## config.mk

```make
export PLATFORM = asap7
export DESIGN_NAME = gray_frame_loader
export DESIGN_NICKNAME = d
export VERILOG_FILES = /design/src/rtl/gray_frame_loader.sv
export SDC_FILE = /design/constraint.sdc
export NUM_CORES = 1
export LEC_CHECK = 0
export BUFFER_PORTS_ARGS = -buffer_cell BUFx2_ASAP7_75t_R
export CORE_AREA = 2 2 17.6 17.8
export CORNER = TC
export DETAILED_ROUTE_END_ITERATION = 10
export DIE_AREA = 0 0 19.6 19.8
export PLACE_DENSITY = 0.58
export SYNTH_ARGS = -nofsm -noshare
export SYNTH_HDL_FRONTEND = slang
export SYNTH_SLANG_ARGS = --single-unit
```

## constraint.sdc

```tcl
# times in ps, capacitances in fF
create_clock -name clock -period 1040 [get_ports clock]
set_input_delay 208 -clock clock [delete_from_list [all_inputs] [get_ports clock]]
set_output_delay 208 -clock clock [all_outputs]
set_load 5 [all_outputs]
```

## src/rtl/gray_frame_loader.sv

```systemverilog
// gray_frame_loader
//
// Upstream stage of the adaptive-thresholding pipeline. Accepts a byte stream
// of RGB888 pixels (R, G, B order, raster order) over a valid/ready handshake,
// converts each pixel to 8-bit luma Y = (77*R + 150*G + 29*B) >> 8 and writes
// it into the grayscale image memory read later by the box filter. `loaded`
// rises once the last pixel of the frame has been written and stays high
// until the next `start` or `reset`.
//
// Ports
//   clock        in   single clock, all logic on the rising edge
//   reset        in   synchronous, active-high
//   start        in   single-cycle pulse that begins loading a frame
//   iByte        in   stream byte
//   iByteValid   in   iByte is valid
//   iSof         in   start-of-frame marker, qualified by the byte handshake
//   oByteReady   out  loader accepts a byte this cycle (LOADING only)
//   oImageCol    out  image memory write column
//   oImageRow    out  image memory write row
//   oImageData   out  luma value to write
//   oImageWren   out  one-cycle write strobe per completed pixel
//   oLoading     out  a frame load is in progress
//   loaded       out  frame complete; sticky
module gray_frame_loader #(
    parameter int WIDTH_BITS  = 8,
    parameter int HEIGHT_BITS = 8,
    parameter int WIDTH       = 2**WIDTH_BITS,
    parameter int HEIGHT      = 2**HEIGHT_BITS,
    parameter int START_POS   = 0,
    parameter int END_POS     = WIDTH*HEIGHT-1
) (
    input  logic                   clock,
    input  logic                   reset,
    input  logic                   start,
    input  logic [7:0]             iByte,
    input  logic                   iByteValid,
    input  logic                   iSof,
    output logic                   oByteReady,
    output logic [WIDTH_BITS-1:0]  oImageCol,
    output logic [HEIGHT_BITS-1:0] oImageRow,
    output logic [7:0]             oImageData,
    output logic                   oImageWren,
    output logic                   oLoading,
    output logic                   loaded
);

    localparam int POS_W = WIDTH_BITS + HEIGHT_BITS;
    localparam logic [POS_W-1:0] START_P = POS_W'(START_POS);
    localparam logic [POS_W-1:0] END_P   = POS_W'(END_POS);

    typedef enum logic [1:0] {
        IDLE    = 2'd0,
        LOADING = 2'd1,
        DONE    = 2'd2
    } state_t;

    state_t                  state_reg;
    logic [1:0]              phase_reg;
    logic [POS_W-1:0]        pos_reg;
    logic [7:0]              r_reg;
    logic [7:0]              g_reg;
    logic                    ready_reg;
    logic                    wren_reg;
    logic [7:0]              data_reg;
    logic [WIDTH_BITS-1:0]   col_reg;
    logic [HEIGHT_BITS-1:0]  row_reg;
    logic                    loading_reg;
    logic                    loaded_reg;

    logic                    accept;
    logic [15:0]             luma_sum;

    assign accept = iByteValid && ready_reg;

    // Operands zero-extended to 16 bits; the largest possible sum is
    // 255*256 = 65280, so the 16-bit sum never overflows.
    always_comb begin
        luma_sum = 16'd77  * {8'd0, r_reg}
                 + 16'd150 * {8'd0, g_reg}
                 + 16'd29  * {8'd0, iByte};
    end

    always_ff @(posedge clock) begin
        if (reset) begin
            state_reg   <= IDLE;
            phase_reg   <= 2'd0;
            pos_reg     <= START_P;
            r_reg       <= 8'd0;
            g_reg       <= 8'd0;
            ready_reg   <= 1'b0;
            wren_reg    <= 1'b0;
            data_reg    <= 8'd0;
            col_reg     <= '0;
            row_reg     <= '0;
            loading_reg <= 1'b0;
            loaded_reg  <= 1'b0;
        end else begin
            wren_reg <= 1'b0;
            case (state_reg)
                IDLE, DONE: begin
                    // `loaded`/`oLoading` follow the DONE state one cycle
                    // later, so the final write pulse still sees oLoading=1.
                    if (state_reg == DONE) begin
                        loading_reg <= 1'b0;
                        loaded_reg  <= 1'b1;
                    end
                    if (start) begin
                        state_reg   <= LOADING;
                        ready_reg   <= 1'b1;
                        loading_reg <= 1'b1;
                        loaded_reg  <= 1'b0;
                        pos_reg     <= START_P;
                        phase_reg   <= 2'd0;
                    end
                end
                LOADING: begin
                    if (accept) begin
                        if (iSof) begin
                            // Resync: this byte is R of the first pixel, any
                            // partially collected pixel is dropped.
                            r_reg     <= iByte;
                            phase_reg <= 2'd1;
                            pos_reg   <= START_P;
                        end else begin
                            case (phase_reg)
                                2'd0: begin
                                    r_reg     <= iByte;
                                    phase_reg <= 2'd1;
                                end
                                2'd1: begin
                                    g_reg     <= iByte;
                                    phase_reg <= 2'd2;
                                end
                                default: begin
                                    data_reg  <= luma_sum[15:8];
                                    col_reg   <= pos_reg[WIDTH_BITS-1:0];
                                    row_reg   <= pos_reg[POS_W-1:WIDTH_BITS];
                                    wren_reg  <= 1'b1;
                                    phase_reg <= 2'd0;
                                    if (pos_reg == END_P) begin
                                        // Last pixel: stop accepting, keep pos.
                                        state_reg <= DONE;
                                        ready_reg <= 1'b0;
                                    end else begin
                                        pos_reg <= pos_reg + 1'b1;
                                    end
                                end
                            endcase
                        end
                    end
                end
                default: begin
                    state_reg <= IDLE;
                    ready_reg <= 1'b0;
                end
            endcase
        end
    end

    assign oByteReady = ready_reg;
    assign oImageWren = wren_reg;
    assign oImageData = data_reg;
    assign oImageCol  = col_reg;
    assign oImageRow  = row_reg;
    assign oLoading   = loading_reg;
    assign loaded     = loaded_reg;

endmodule

```

==> metrics.txt, run 1 <==
die width 19.6 µm; final core area utilization 0.384; Critical Setup Path Class reg -> reg; worst reg2reg endpoint oImageData[6]; total half-perimeter wirelength after legalization and detailed placement 1200 µm; run status complete, no violations; Die Y-Extent 19.8 µm; cell repeated most along the worst path FAx1; Synth Net Count 747; commonest cells after routing, fill and taps aside INVx1 (117), DFFHQNx1 (62), NAND2x1 (53), FAx1 (53), XNOR2x2 (44); maximum level of the CTS H-tree 3; top-area cell type share of the netlist area 0.219; worst vdd ir 1070 µV; IO buf count 40; Max Buffers Root-to-Sink 2; Hold Crit Class reg -> reg; vias after detailed routing 5,558; cell with the largest stage delay on the worst path FAx1; flops & latches, synth 63; worst r2r src g_reg[3]; depth of the worst hold-timing path 1; layout cell share with drive strength beyond 1 0.385; achievable clock frequency 982 MHz; Layout area overhead 9.21%; r2r setup slk 22 ps; summed instance area of the synthesized netlist 83.8 µm²; cell count after synthesis 681; first-pass GRT wire length 2530 µm; origin of the worst min-delay path oImageCol[0]; non-filler cells, final 842; number of nets with antenna violations after detailed routing 0; transition time at the pin with the least slew margin 173 ps; Worst Path Max Fanout 4; clock tree from TritonCTS done; Design Area, Final 91.5 µm²; Max Transition Viols Final 0; final clock period utilization by the worst path 0.979; sinks on the clock net 63; distinct cell type count of the synthesized netlist 43; final total negative setup slack 0 ps; Data arrival, critical path 1069 ps; M4 routed WL 87 µm; number of diodes added for antenna fixing 0; Via-to-Cell Ratio 6.60; clock-pin slew of the registers on the worst-case setup and hold paths 23 ps; final critical path time including I/O delays and setup 1018 ps; average cell area after synthesis 0.123 µm²; instance area after placement 88.3 µm²; pin count of the biggest net entering global routing 42; Die Area 388 µm²; power per standard cell area 2760 mW/mm²; Worst R2R Path Depth 26; Hold Path Sink oImageCol[0]; gp weighted congestion 0.556; DRC violations left 0; number of hold violations in the final report 0; Overall Global Routing Usage 0.0487; initial standard-cell utilization of the core 0.351; final setup violating endpoints 0; count of synthesis-stage warnings from yosys 1; first drt pass iteration count 3; GR Overflow Total 0; static power due to leakage 0.0872 µW; type of element launching the critical path register; routed wire length 1540 µm; sequential area share after synthesis 0.219; Min Hold Slack 59.6 ps; Row Count 57; max capacitance violation total 0; slowest stage delay, CP 82 ps; number of top-level pins 41; number of global-route vias before repair 5,011; M2 wire length 695 µm; slew margin rel. 0.460; number of nets in the final layout 789; clk root buf BUFx4; maximum clock skew at final layout 4.32 ps; Largest register FFs 16; cell type contributing the most total cell area after synthesis DFFHQNx1; clock insertion delay at the later pin of the skew report 64 ps; clock buffers created by TritonCTS 9; most frequent standard cell in the layout excluding fill and tap cells INVx1; ys flop type DFFHQNx1; required time worst endpoint 1091 ps; area of the core 239 µm²; per-cell routed wire length 1.83 µm; setup repair after global routing missed its margin true; number of hold buffers added after CTS 0; biggest area contributors in the synthesized netlist DFFHQNx1 (22%), FAx1 (13%), XNOR2x2 (8.4%); M3 routed wirelength 719 µm; DR iter-0 viols 152; kind of end point of the critical path register; post-synthesis async set-or-reset flop share 0; cell total after placement 814
[layout make-up]
cell class                      count  area, µm²
Clock buffer                       11       1.47
Fill cell                        1183        147
Timing Repair Buffer               71       5.80
Inverter                          119       5.23
Tap cell                          114       3.32
Sequential cell                    63       18.4
Clock inverter                      5      0.452
Multi-Input combinational cell    459       56.8
[cells by family (layout without fill, tap and decap cells)]
family | after synthesis | after routing | share of synthesized area
buffers and inverters | 159 | 206 | 0.103
AOI/OAI and AO/OA | 134 | 134 | 0.182
DFF | 63 | 63 | 0.219
adders and majority gates | 72 | 72 | 0.159
and+or+nand+nor | 180 | 180 | 0.197
xor gates and xnor gates | 73 | 73 | 0.140
[power breakdown]
| part | switching [µW] | internal (µW) | leakage (µW) |
|---|---|---|---|
| sequential | 2.39 | 72.5 | 0.0139 |
| clock | 29.9 | 29.4 | 0.00246 |
| combinational | 60.7 | 57.8 | 0.0708 |
| total | 93.0 | 160 | 0.0872 |
[what timing repair did]
action | in CTS | in global routing
setup buffers | 0 | 12
endpoints found under the setup margin | 0 | 1
gates resized for setup | 0 | 5
[routing by layer]
metal  vias up  GRT usage  part of all wire
M1        2190          -                 -
M2        3149      0.124              0.45
M3         192     0.0900              0.47
M4          27     0.0101             0.057
M5           0     0.0139             0.023
M6           0          0                 0
M7           -          0                 0
[worst max-delay path, delay by kind of cell, from the launching register on]
family / cells / cell delay [ps]
DFF: 1 / 66
AOI/OAI and AO/OA: 4 / 93
and+or+nand+nor: 2 / 51
adders and majority gates: 12 / 579
xor gates and xnor gates: 4 / 131
buffers and inverters: 4 / 84
[metrics by stage]
stage / total power [µW] / setup WS, ps
3_5_place_dp: 196 / 2.08
4_1_cts: 253 / 2.33
5_1_grt: 264 / -25.7
2_1_floorplan: 182 / 18.2
3_3_place_gp: 196 / 9.46
6_report: 253 / 21.6
[synth_stat cells (20+ instances only)]
library cell and n:
INVx1 118, DFFHQNx1 63, FAx1 53, NAND2x1 53, XNOR2x2 44, OA211x2 42, BUFx2 33, OR3x1 29
AO21x1 27, XOR2x2 25, NOR2x1 24, OA21x2 21, AOI21x1 20
[how the worst max path moves through the flow]
stage               depth (start not counted)  slack (ps)            end     start
floorplan                                  26          18  oImageData[6]  g_reg[1]
global placement                           20           9  oImageData[6]  iByte[4]
detailed placement                         22           2  oImageData[6]  g_reg[1]
CTS                                        22           2  oImageData[6]  g_reg[1]
global route                               26         -26  oImageData[6]  g_reg[3]
finish                                     26          22  oImageData[6]  g_reg[3]
Note: power is estimated with default switching activity, not from simulation.
==> run 2, diff against run 1 <==
==> constraint.sdc (replaced) <==
# times in ps, capacitances in fF
create_clock -name clock -period 1040 [get_ports clock]
set_input_delay 104 -clock clock [delete_from_list [all_inputs] [get_ports clock]]
set_output_delay 104 -clock clock [all_outputs]
set_load 5 [all_outputs]
==> run 2 against run 1 <==
Effect of this change: flip-flop and latch count unchanged; clock power grew 43%; setup slack worse by 11 ps; utilization fell by 0.24 points; via count down 1.5%; sequential power barely moved; critical path depth unchanged; largest cell class unchanged; register-to-register slack got worse by 11 ps; final area shrank 0.62%.
==> metrics.txt, run 2 (same netlist as run 1, synthesis figures left out) <==
Data arrival, critical path 1080 ps (+11 ps); M3 routed wirelength 714 µm (-0.70%); number of nets with antenna violations after detailed routing 0 (unchanged); cell repeated most along the worst path FAx1; IO buf count 40 (unchanged); Via-to-Cell Ratio 6.63 (+0.38%); required time worst endpoint 1091 ps (about the same); DR iter-0 viols 175 (+15%); static power due to leakage 0.0856 µW (-1.7%); slowest stage delay, CP 82 ps (about the same); Row Count 57 (unchanged); share of power burned in registers 0.276 (-0.021); clock insertion delay at the later pin of the skew report 63 ps (about the same); Worst R2R Path Depth 26 (unchanged); slew margin rel. 0.190 (-0.270); commonest cells after routing, fill and taps aside INVx1 (117), DFFHQNx1 (63), NAND2x1 (53), FAx1 (53), XNOR2x2 (44); final setup violating endpoints 0 (unchanged); M4 routed WL 89 µm (+2.3%); crit path setup slack, layout 10.6 ps (-11.0 ps); routed wire length 1520 µm (-1.4%); first-pass GRT wire length 2510 µm (-0.79%); cell total after placement 806 (-0.98%); kind of end point of the critical path register; final clock period utilization by the worst path 0.990 (+0.0105); max capacitance violation total 0 (unchanged); Die Y-Extent 19.8 µm (unchanged); number of top-level pins 41 (unchanged); Max Transition Viols Final 0 (unchanged); GR Overflow Total 0 (unchanged); worst r2r src g_reg[3]; switch share 0.328 (-0.0397); M2 wire length 678 µm (-2.4%); fill cell total of the finished layout 1,248 (+5.5%); number of nets in the final layout 773 (-2.0%); origin of the worst min-delay path oImageCol[0]; number of diodes added for antenna fixing 0 (unchanged); final critical path time including I/O delays and setup 1029 ps (+11.0 ps); non-filler cells, final 826 (-1.9%); number of global-route vias before repair 5,137 (+2.5%); power per standard cell area 2990 mW/mm² (+8.2%); cell-internal power 183 µW (+14%); Gate power share 0.413 (-0.056); clk root buf BUFx4; sinks on the clock net 63 (unchanged); first drt pass iteration count 4 (+1); pin count of the biggest net entering global routing 44 (+4.8%); pre-CTS setup slack -62.6 ps (-64.6 ps); r2r setup slk 11 ps (-11 ps); Max Buffers Root-to-Sink 2 (unchanged); type of element launching the critical path register; worst reg2reg endpoint oImageData[6]; most frequent standard cell in the layout excluding fill and tap cells INVx1; stages on the worst setup path 26 (unchanged); Overall Global Routing Usage 0.0486 (-0.000137); die width 19.6 µm (unchanged); achievable clock frequency 971 MHz (-1.1%); worst vdd ir 879 µV (-18%); final core area utilization 0.381 (-0.00238); depth of the worst hold-timing path 1 (unchanged); clock buffers created by TritonCTS 9 (unchanged); area of the multi-input gates 56.8 µm² (unchanged); Critical Setup Path Class reg -> reg; register cell area after layout 18.4 µm² (about the same); vias after detailed routing 5,473 (-1.5%); Largest register FFs 16 (unchanged); clock tree from TritonCTS done; area of the core 239 µm² (unchanged); Hold Crit Class reg -> reg; Design Area, Final 90.9 µm² (-0.62%); Net Switching 89.2 µW (-4.1%); run status complete, no violations; Hold Path Sink oImageCol[0]; number of hold violations in the final report 0 (unchanged); Min Hold Slack 58.6 ps (-1.05 ps); Die Area 388 µm² (unchanged); transition time at the pin with the least slew margin 259 ps (+86.2 ps); gp weighted congestion 0.545 (-2.0%); clock group share of total power 0.311 (+0.076); instance area after placement 87.6 µm² (-0.79%); initial standard-cell utilization of the core 0.351 (unchanged); per-cell routed wire length 1.84 µm (+0.54%); clock-pin slew of the registers on the worst-case setup and hold paths 23 ps (about the same); Worst Path Max Fanout 6 (+2); DRC violations left 0 (unchanged); maximum level of the CTS H-tree 3 (unchanged); cell with the largest stage delay on the worst path FAx1; largest delay contributor family on the critical path adder cells; maximum clock skew at final layout 4.18 ps (-0.137 ps); count of buffering cells on the critical path with inverters included 4 (unchanged); Layout area overhead 8.53%; setup repair after global routing missed its margin true; total half-perimeter wirelength after legalization and detailed placement 1200 µm (-0.12%); layout cell share with drive strength beyond 1 0.369 (-0.0152)
==> run 2: cell types whose count changed in the layout (fill, tap and decap cells not counted) <==
cell,delta
BUFx24,+2
BUFx6f,-3
DFFHQNx1,+1
DFFHQNx2,-1
BUFx3,-14
BUFx2,+1
INVx5,-3
BUFx10,+3
INVx3,-2
==> run 2: worst register-to-register path: stages, from the launching register on <==
cell and delay, ps:
DFFHQNx1 71, BUFx3 37, XNOR2x1 26, XNOR2x2 33, XNOR2x2 38, FAx1 24, INVx1 20, MAJx2 31
MAJx2 32, FAx1 61, FAx1 74, FAx1 52, INVx1 20, FAx1 59, FAx1 83, FAx1 49
INVx1 22, FAx1 36, MAJx2 33, MAJx2 30, OA21x2 24, OA21x2 20, OA22x2 23, XNOR2x2 35
XNOR2x2 31, AND3x1 27, OA31x2 26
==> run 2: stage by stage <==
stage	setup TNS (ps)	total power (µW)
global route	-34.7	282
detailed placement	-62.6	191
finish	0	272
floorplan	0	182
global placement	-47.6	191
CTS	0	275
==> run 2: power groups by stage <==
| stage | combinational, µW | sequential [µW] | clock (µW) |
|---|---|---|---|
| 6_report | 112 | 74.9 | 84.7 |
| 2_1_floorplan | 105 | 76.5 | 0 |
| 3_3_place_gp | 113 | 78.0 | 0 |
| 4_1_cts | 114 | 74.9 | 86.2 |
| 3_5_place_dp | 113 | 78.0 | 0 |
| 5_1_grt | 119 | 75.0 | 88.2 |
==> run 2: what timing repair did <==
| item | 4_1_cts | 5_1_grt |
|---|---|---|
| pin swaps | 2 | 1 |
| setup buffers | 3 | 1 |
| gates resized for setup | 0 | 2 |
| hold buffers | 0 | 0 |
| setup endpoints to repair | 1 | 1 |
==> run 2: layout make-up <==
type | instances | area share
multi-input combinational | 459 | 0.625
sequential | 63 | 0.202
inverter | 119 | 0.0576
timing repair buffer | 55 | 0.0468
tap | 114 | 0.0366
clock buffer | 16 | 0.0321
==> run 2: how the worst max path moves through the flow <==
| stage | start | to |
|---|---|---|
| 2_1_floorplan | g_reg[1] | oImageData[6] |
| 5_1_grt | g_reg[3] | oImageData[6] |
| 3_3_place_gp | g_reg[3] | oImageData[6] |
| 4_1_cts | g_reg[3] | oImageData[6] |
| 6_report | g_reg[3] | oImageData[6] |
| 3_5_place_dp | g_reg[3] | oImageData[6] |
==> run 2: metal layers <==
| metal | global-route usage | vias to the layer above | share of wire |
|---|---|---|---|
| M5 | 0.0125 | 0 | 0.022 |
| M4 | 0.0103 | 27 | 0.059 |
| M1 | - | 2159 | - |
| M2 | 0.121 | 3099 | 0.45 |
| M6 | 0 | 0 | 0 |
| M7 | 0 | - | 0 |
| M3 | 0.0922 | 188 | 0.47 |
==> run 3, diff against run 2 <==
--- a/config.mk
+++ b/config.mk
@@ -10,7 +10,7 @@
 export CORNER = TC
 export DETAILED_ROUTE_END_ITERATION = 10
 export DIE_AREA = 0 0 19.6 19.8
-export PLACE_DENSITY = 0.58
+export PLACE_DENSITY = 0.57
 export SYNTH_ARGS = -nofsm -noshare
 export SYNTH_HDL_FRONTEND = slang
 export SYNTH_SLANG_ARGS = --single-unit
==> constraint.sdc (replaced) <==
# times in ps, capacitances in fF
create_clock -name clock -period 1114 [get_ports clock]
set_input_delay 111.4 -clock clock [delete_from_list [all_inputs] [get_ports clock]]
set_output_delay 111.4 -clock clock [all_outputs]
set_load 5 [all_outputs]
==> run 3 against run 2 <==
Effect of this change: first-iteration DRC count fell by 30%; setup slack gained 48 ps; fmax is 2.5% lower; sequential power decreased by 6.7%; cell count is 0.48% lower; non-clock buffer count shrank 4; sequential share of layout area rose by 0.30 points; total power is 14% lower; global-route usage hardly changed.
==> metrics.txt, run 3 (same netlist as run 1, synthesis figures left out) <==
Worst R2R Path Depth 24 (-7.7%); total half-perimeter wirelength after legalization and detailed placement 1210 µm (+0.91%); number of nets with antenna violations after detailed routing 0 (unchanged); Die Area 388 µm² (unchanged); commonest cells after routing, fill and taps aside INVx1 (118), DFFHQNx1 (63), NAND2x1 (53), FAx1 (53), XNOR2x2 (44); run status complete, no violations; clk root buf BUFx4; worst vdd ir 902 µV (+2.6%); Data arrival, critical path 1107 ps (+27 ps); number of global-route vias before repair 5,055 (-1.6%); transition time at the pin with the least slew margin 167 ps (-92.1 ps); crit path setup slack, layout 58.4 ps (+47.8 ps); Worst Path Max Fanout 11 (+5); maximum clock skew at final layout 5.11 ps (+0.931 ps); per-cell routed wire length 1.86 µm (+1.5%); clock-pin slew of the registers on the worst-case setup and hold paths 23 ps (about the same); Layout area overhead 6.96%; most frequent standard cell in the layout excluding fill and tap cells INVx1; routing usage on M4 0.0117 (+0.00139); pre-CTS setup slack 16.3 ps (+78.8 ps); final clock period utilization by the worst path 0.948 (-0.0422); number of hold buffers added after CTS 0 (unchanged); sinks on the clock net 63 (unchanged); achievable clock frequency 947 MHz (-2.5%); Critical Setup Path Class reg -> reg; first drt pass iteration count 4 (unchanged); setup repair after global routing missed its margin false; final total negative setup slack 0 ps (unchanged); number of buffers inserted by post-CTS setup repair 0 (-3); pin count of the biggest net entering global routing 39 (-11%); kind of end point of the critical path register; number of top-level pins 41 (unchanged); gp weighted congestion 0.556 (+2.1%); global-route track usage on M3 0.0918 (-0.000461); DR iter-0 viols 122 (-30%); Max Buffers Root-to-Sink 2 (unchanged); total power consumption of the routed design 233 µW (-14%); max capacitance violation total 0 (unchanged); required time worst endpoint 1166 ps (+75 ps); initial standard-cell utilization of the core 0.351 (unchanged); Largest register FFs 16 (unchanged); fill cell total of the finished layout 1,192 (-4.5%); first-pass GRT wire length 2530 µm (+0.84%); non-filler cells, final 822 (-0.48%); power per standard cell area 2600 mW/mm² (-13%); clock tree from TritonCTS done; Via-to-Cell Ratio 6.65 (+0.32%); final critical path time including I/O delays and setup 1056 ps (+26.2 ps); routed wire length 1530 µm (+1.1%); vias after detailed routing 5,464 (-0.16%); Overall Global Routing Usage 0.0489 (+0.000361); Die Y-Extent 19.8 µm (unchanged); final setup violating endpoints 0 (unchanged); number of hold violations in the final report 0 (unchanged); slew margin rel. 0.478 (+0.288); M2 Use GR 0.123 (+0.00198); layout cell share with drive strength beyond 1 0.364 (-0.00498); highest-utilization routing layer at the global route stage M2; static power due to leakage 0.0830 µW (-3.1%); area of the core 239 µm² (unchanged); DRC violations left 0 (unchanged); r2r setup slk 58 ps (+48 ps); depth of the worst hold-timing path 1 (unchanged); clock buffers created by TritonCTS 9 (unchanged); type of element launching the critical path register; Min Hold Slack 60.1 ps (+1.52 ps); Max Transition Viols Final 0 (unchanged); post-cts sizing count 0 (unchanged); maximum level of the CTS H-tree 3 (unchanged); IO buf count 40 (unchanged); cell total after placement 804 (-0.25%); GR Overflow Total 0 (unchanged); die width 19.6 µm (unchanged); Row Count 57 (unchanged); number of nets in the final layout 769 (-0.52%); number of diodes added for antenna fixing 0 (unchanged); Hold Crit Class reg -> reg; clock insertion delay at the later pin of the skew report 65 ps (+2 ps)
==> run 3: cell count changes in the layout (fill, tap and decap cells not counted), moves of 2 or more <==
cell | before | now
INVx6 | 0 | 2
BUFx10 | 3 | 0
BUFx3 | 14 | 11
BUFx24 | 3 | 1
==> run 3: per-layer routing <==
layer | vias up | wire (µm)
M6 | 0 | 0
M1 | 2150 | -
M3 | 198 | 718
M7 | - | 0
M4 | 34 | 93
M2 | 3082 | 688
M5 | 0 | 31
==> run 3: worst paths after layout <==
check | start | end
max reg2reg | g_reg[4] | oImageData[6]
min | oImageCol[0] | oImageCol[0]
min reg2reg | oImageCol[0] | oImageCol[0]
max | g_reg[4] | oImageData[6]
==> run 3: worst max-delay path: stages (launching register included) <==
cell,delay [ps]
DFFHQNx1,65
BUFx3,39
FAx1,83
XNOR2x2,44
XNOR2x2,41
MAJx2,32
MAJx2,32
FAx1,60
FAx1,74
FAx1,50
INVx1,20
FAx1,59
FAx1,85
FAx1,51
INVx1,22
FAx1,36
MAJx2,33
MAJx2,30
OA21x2,24
OA21x2,20
OA22x2,23
XNOR2x2,35
XNOR2x2,31
AND3x1,27
OA31x2,26
==> run 3: stage by stage <==
stage | cell area [µm²] | utilization
floorplan | 83.8 | -
global placement | 87.4 | 0.367
detailed placement | 87.4 | 0.367
CTS | 89.4 | 0.375
global route | 89.6 | 0.376
finish | 89.6 | 0.376
==> run 3: report_power, final <==
group          internal (µW)  switching, µW
sequential              67.7           2.20
clock                   28.8           28.2
combinational           49.4           56.4
==> run 3: area by class of cell <==
class	instances	area (µm²)	share of cell area
Tap cell	114	3.32	0.0371
Timing Repair Buffer	51	3.88	0.0433
Multi-Input combinational cell	459	56.8	0.634
Inverter	119	5.22	0.0583
Clock inverter	4	0.408	0.00456
Clock buffer	12	1.59	0.0177
Sequential cell	63	18.4	0.205
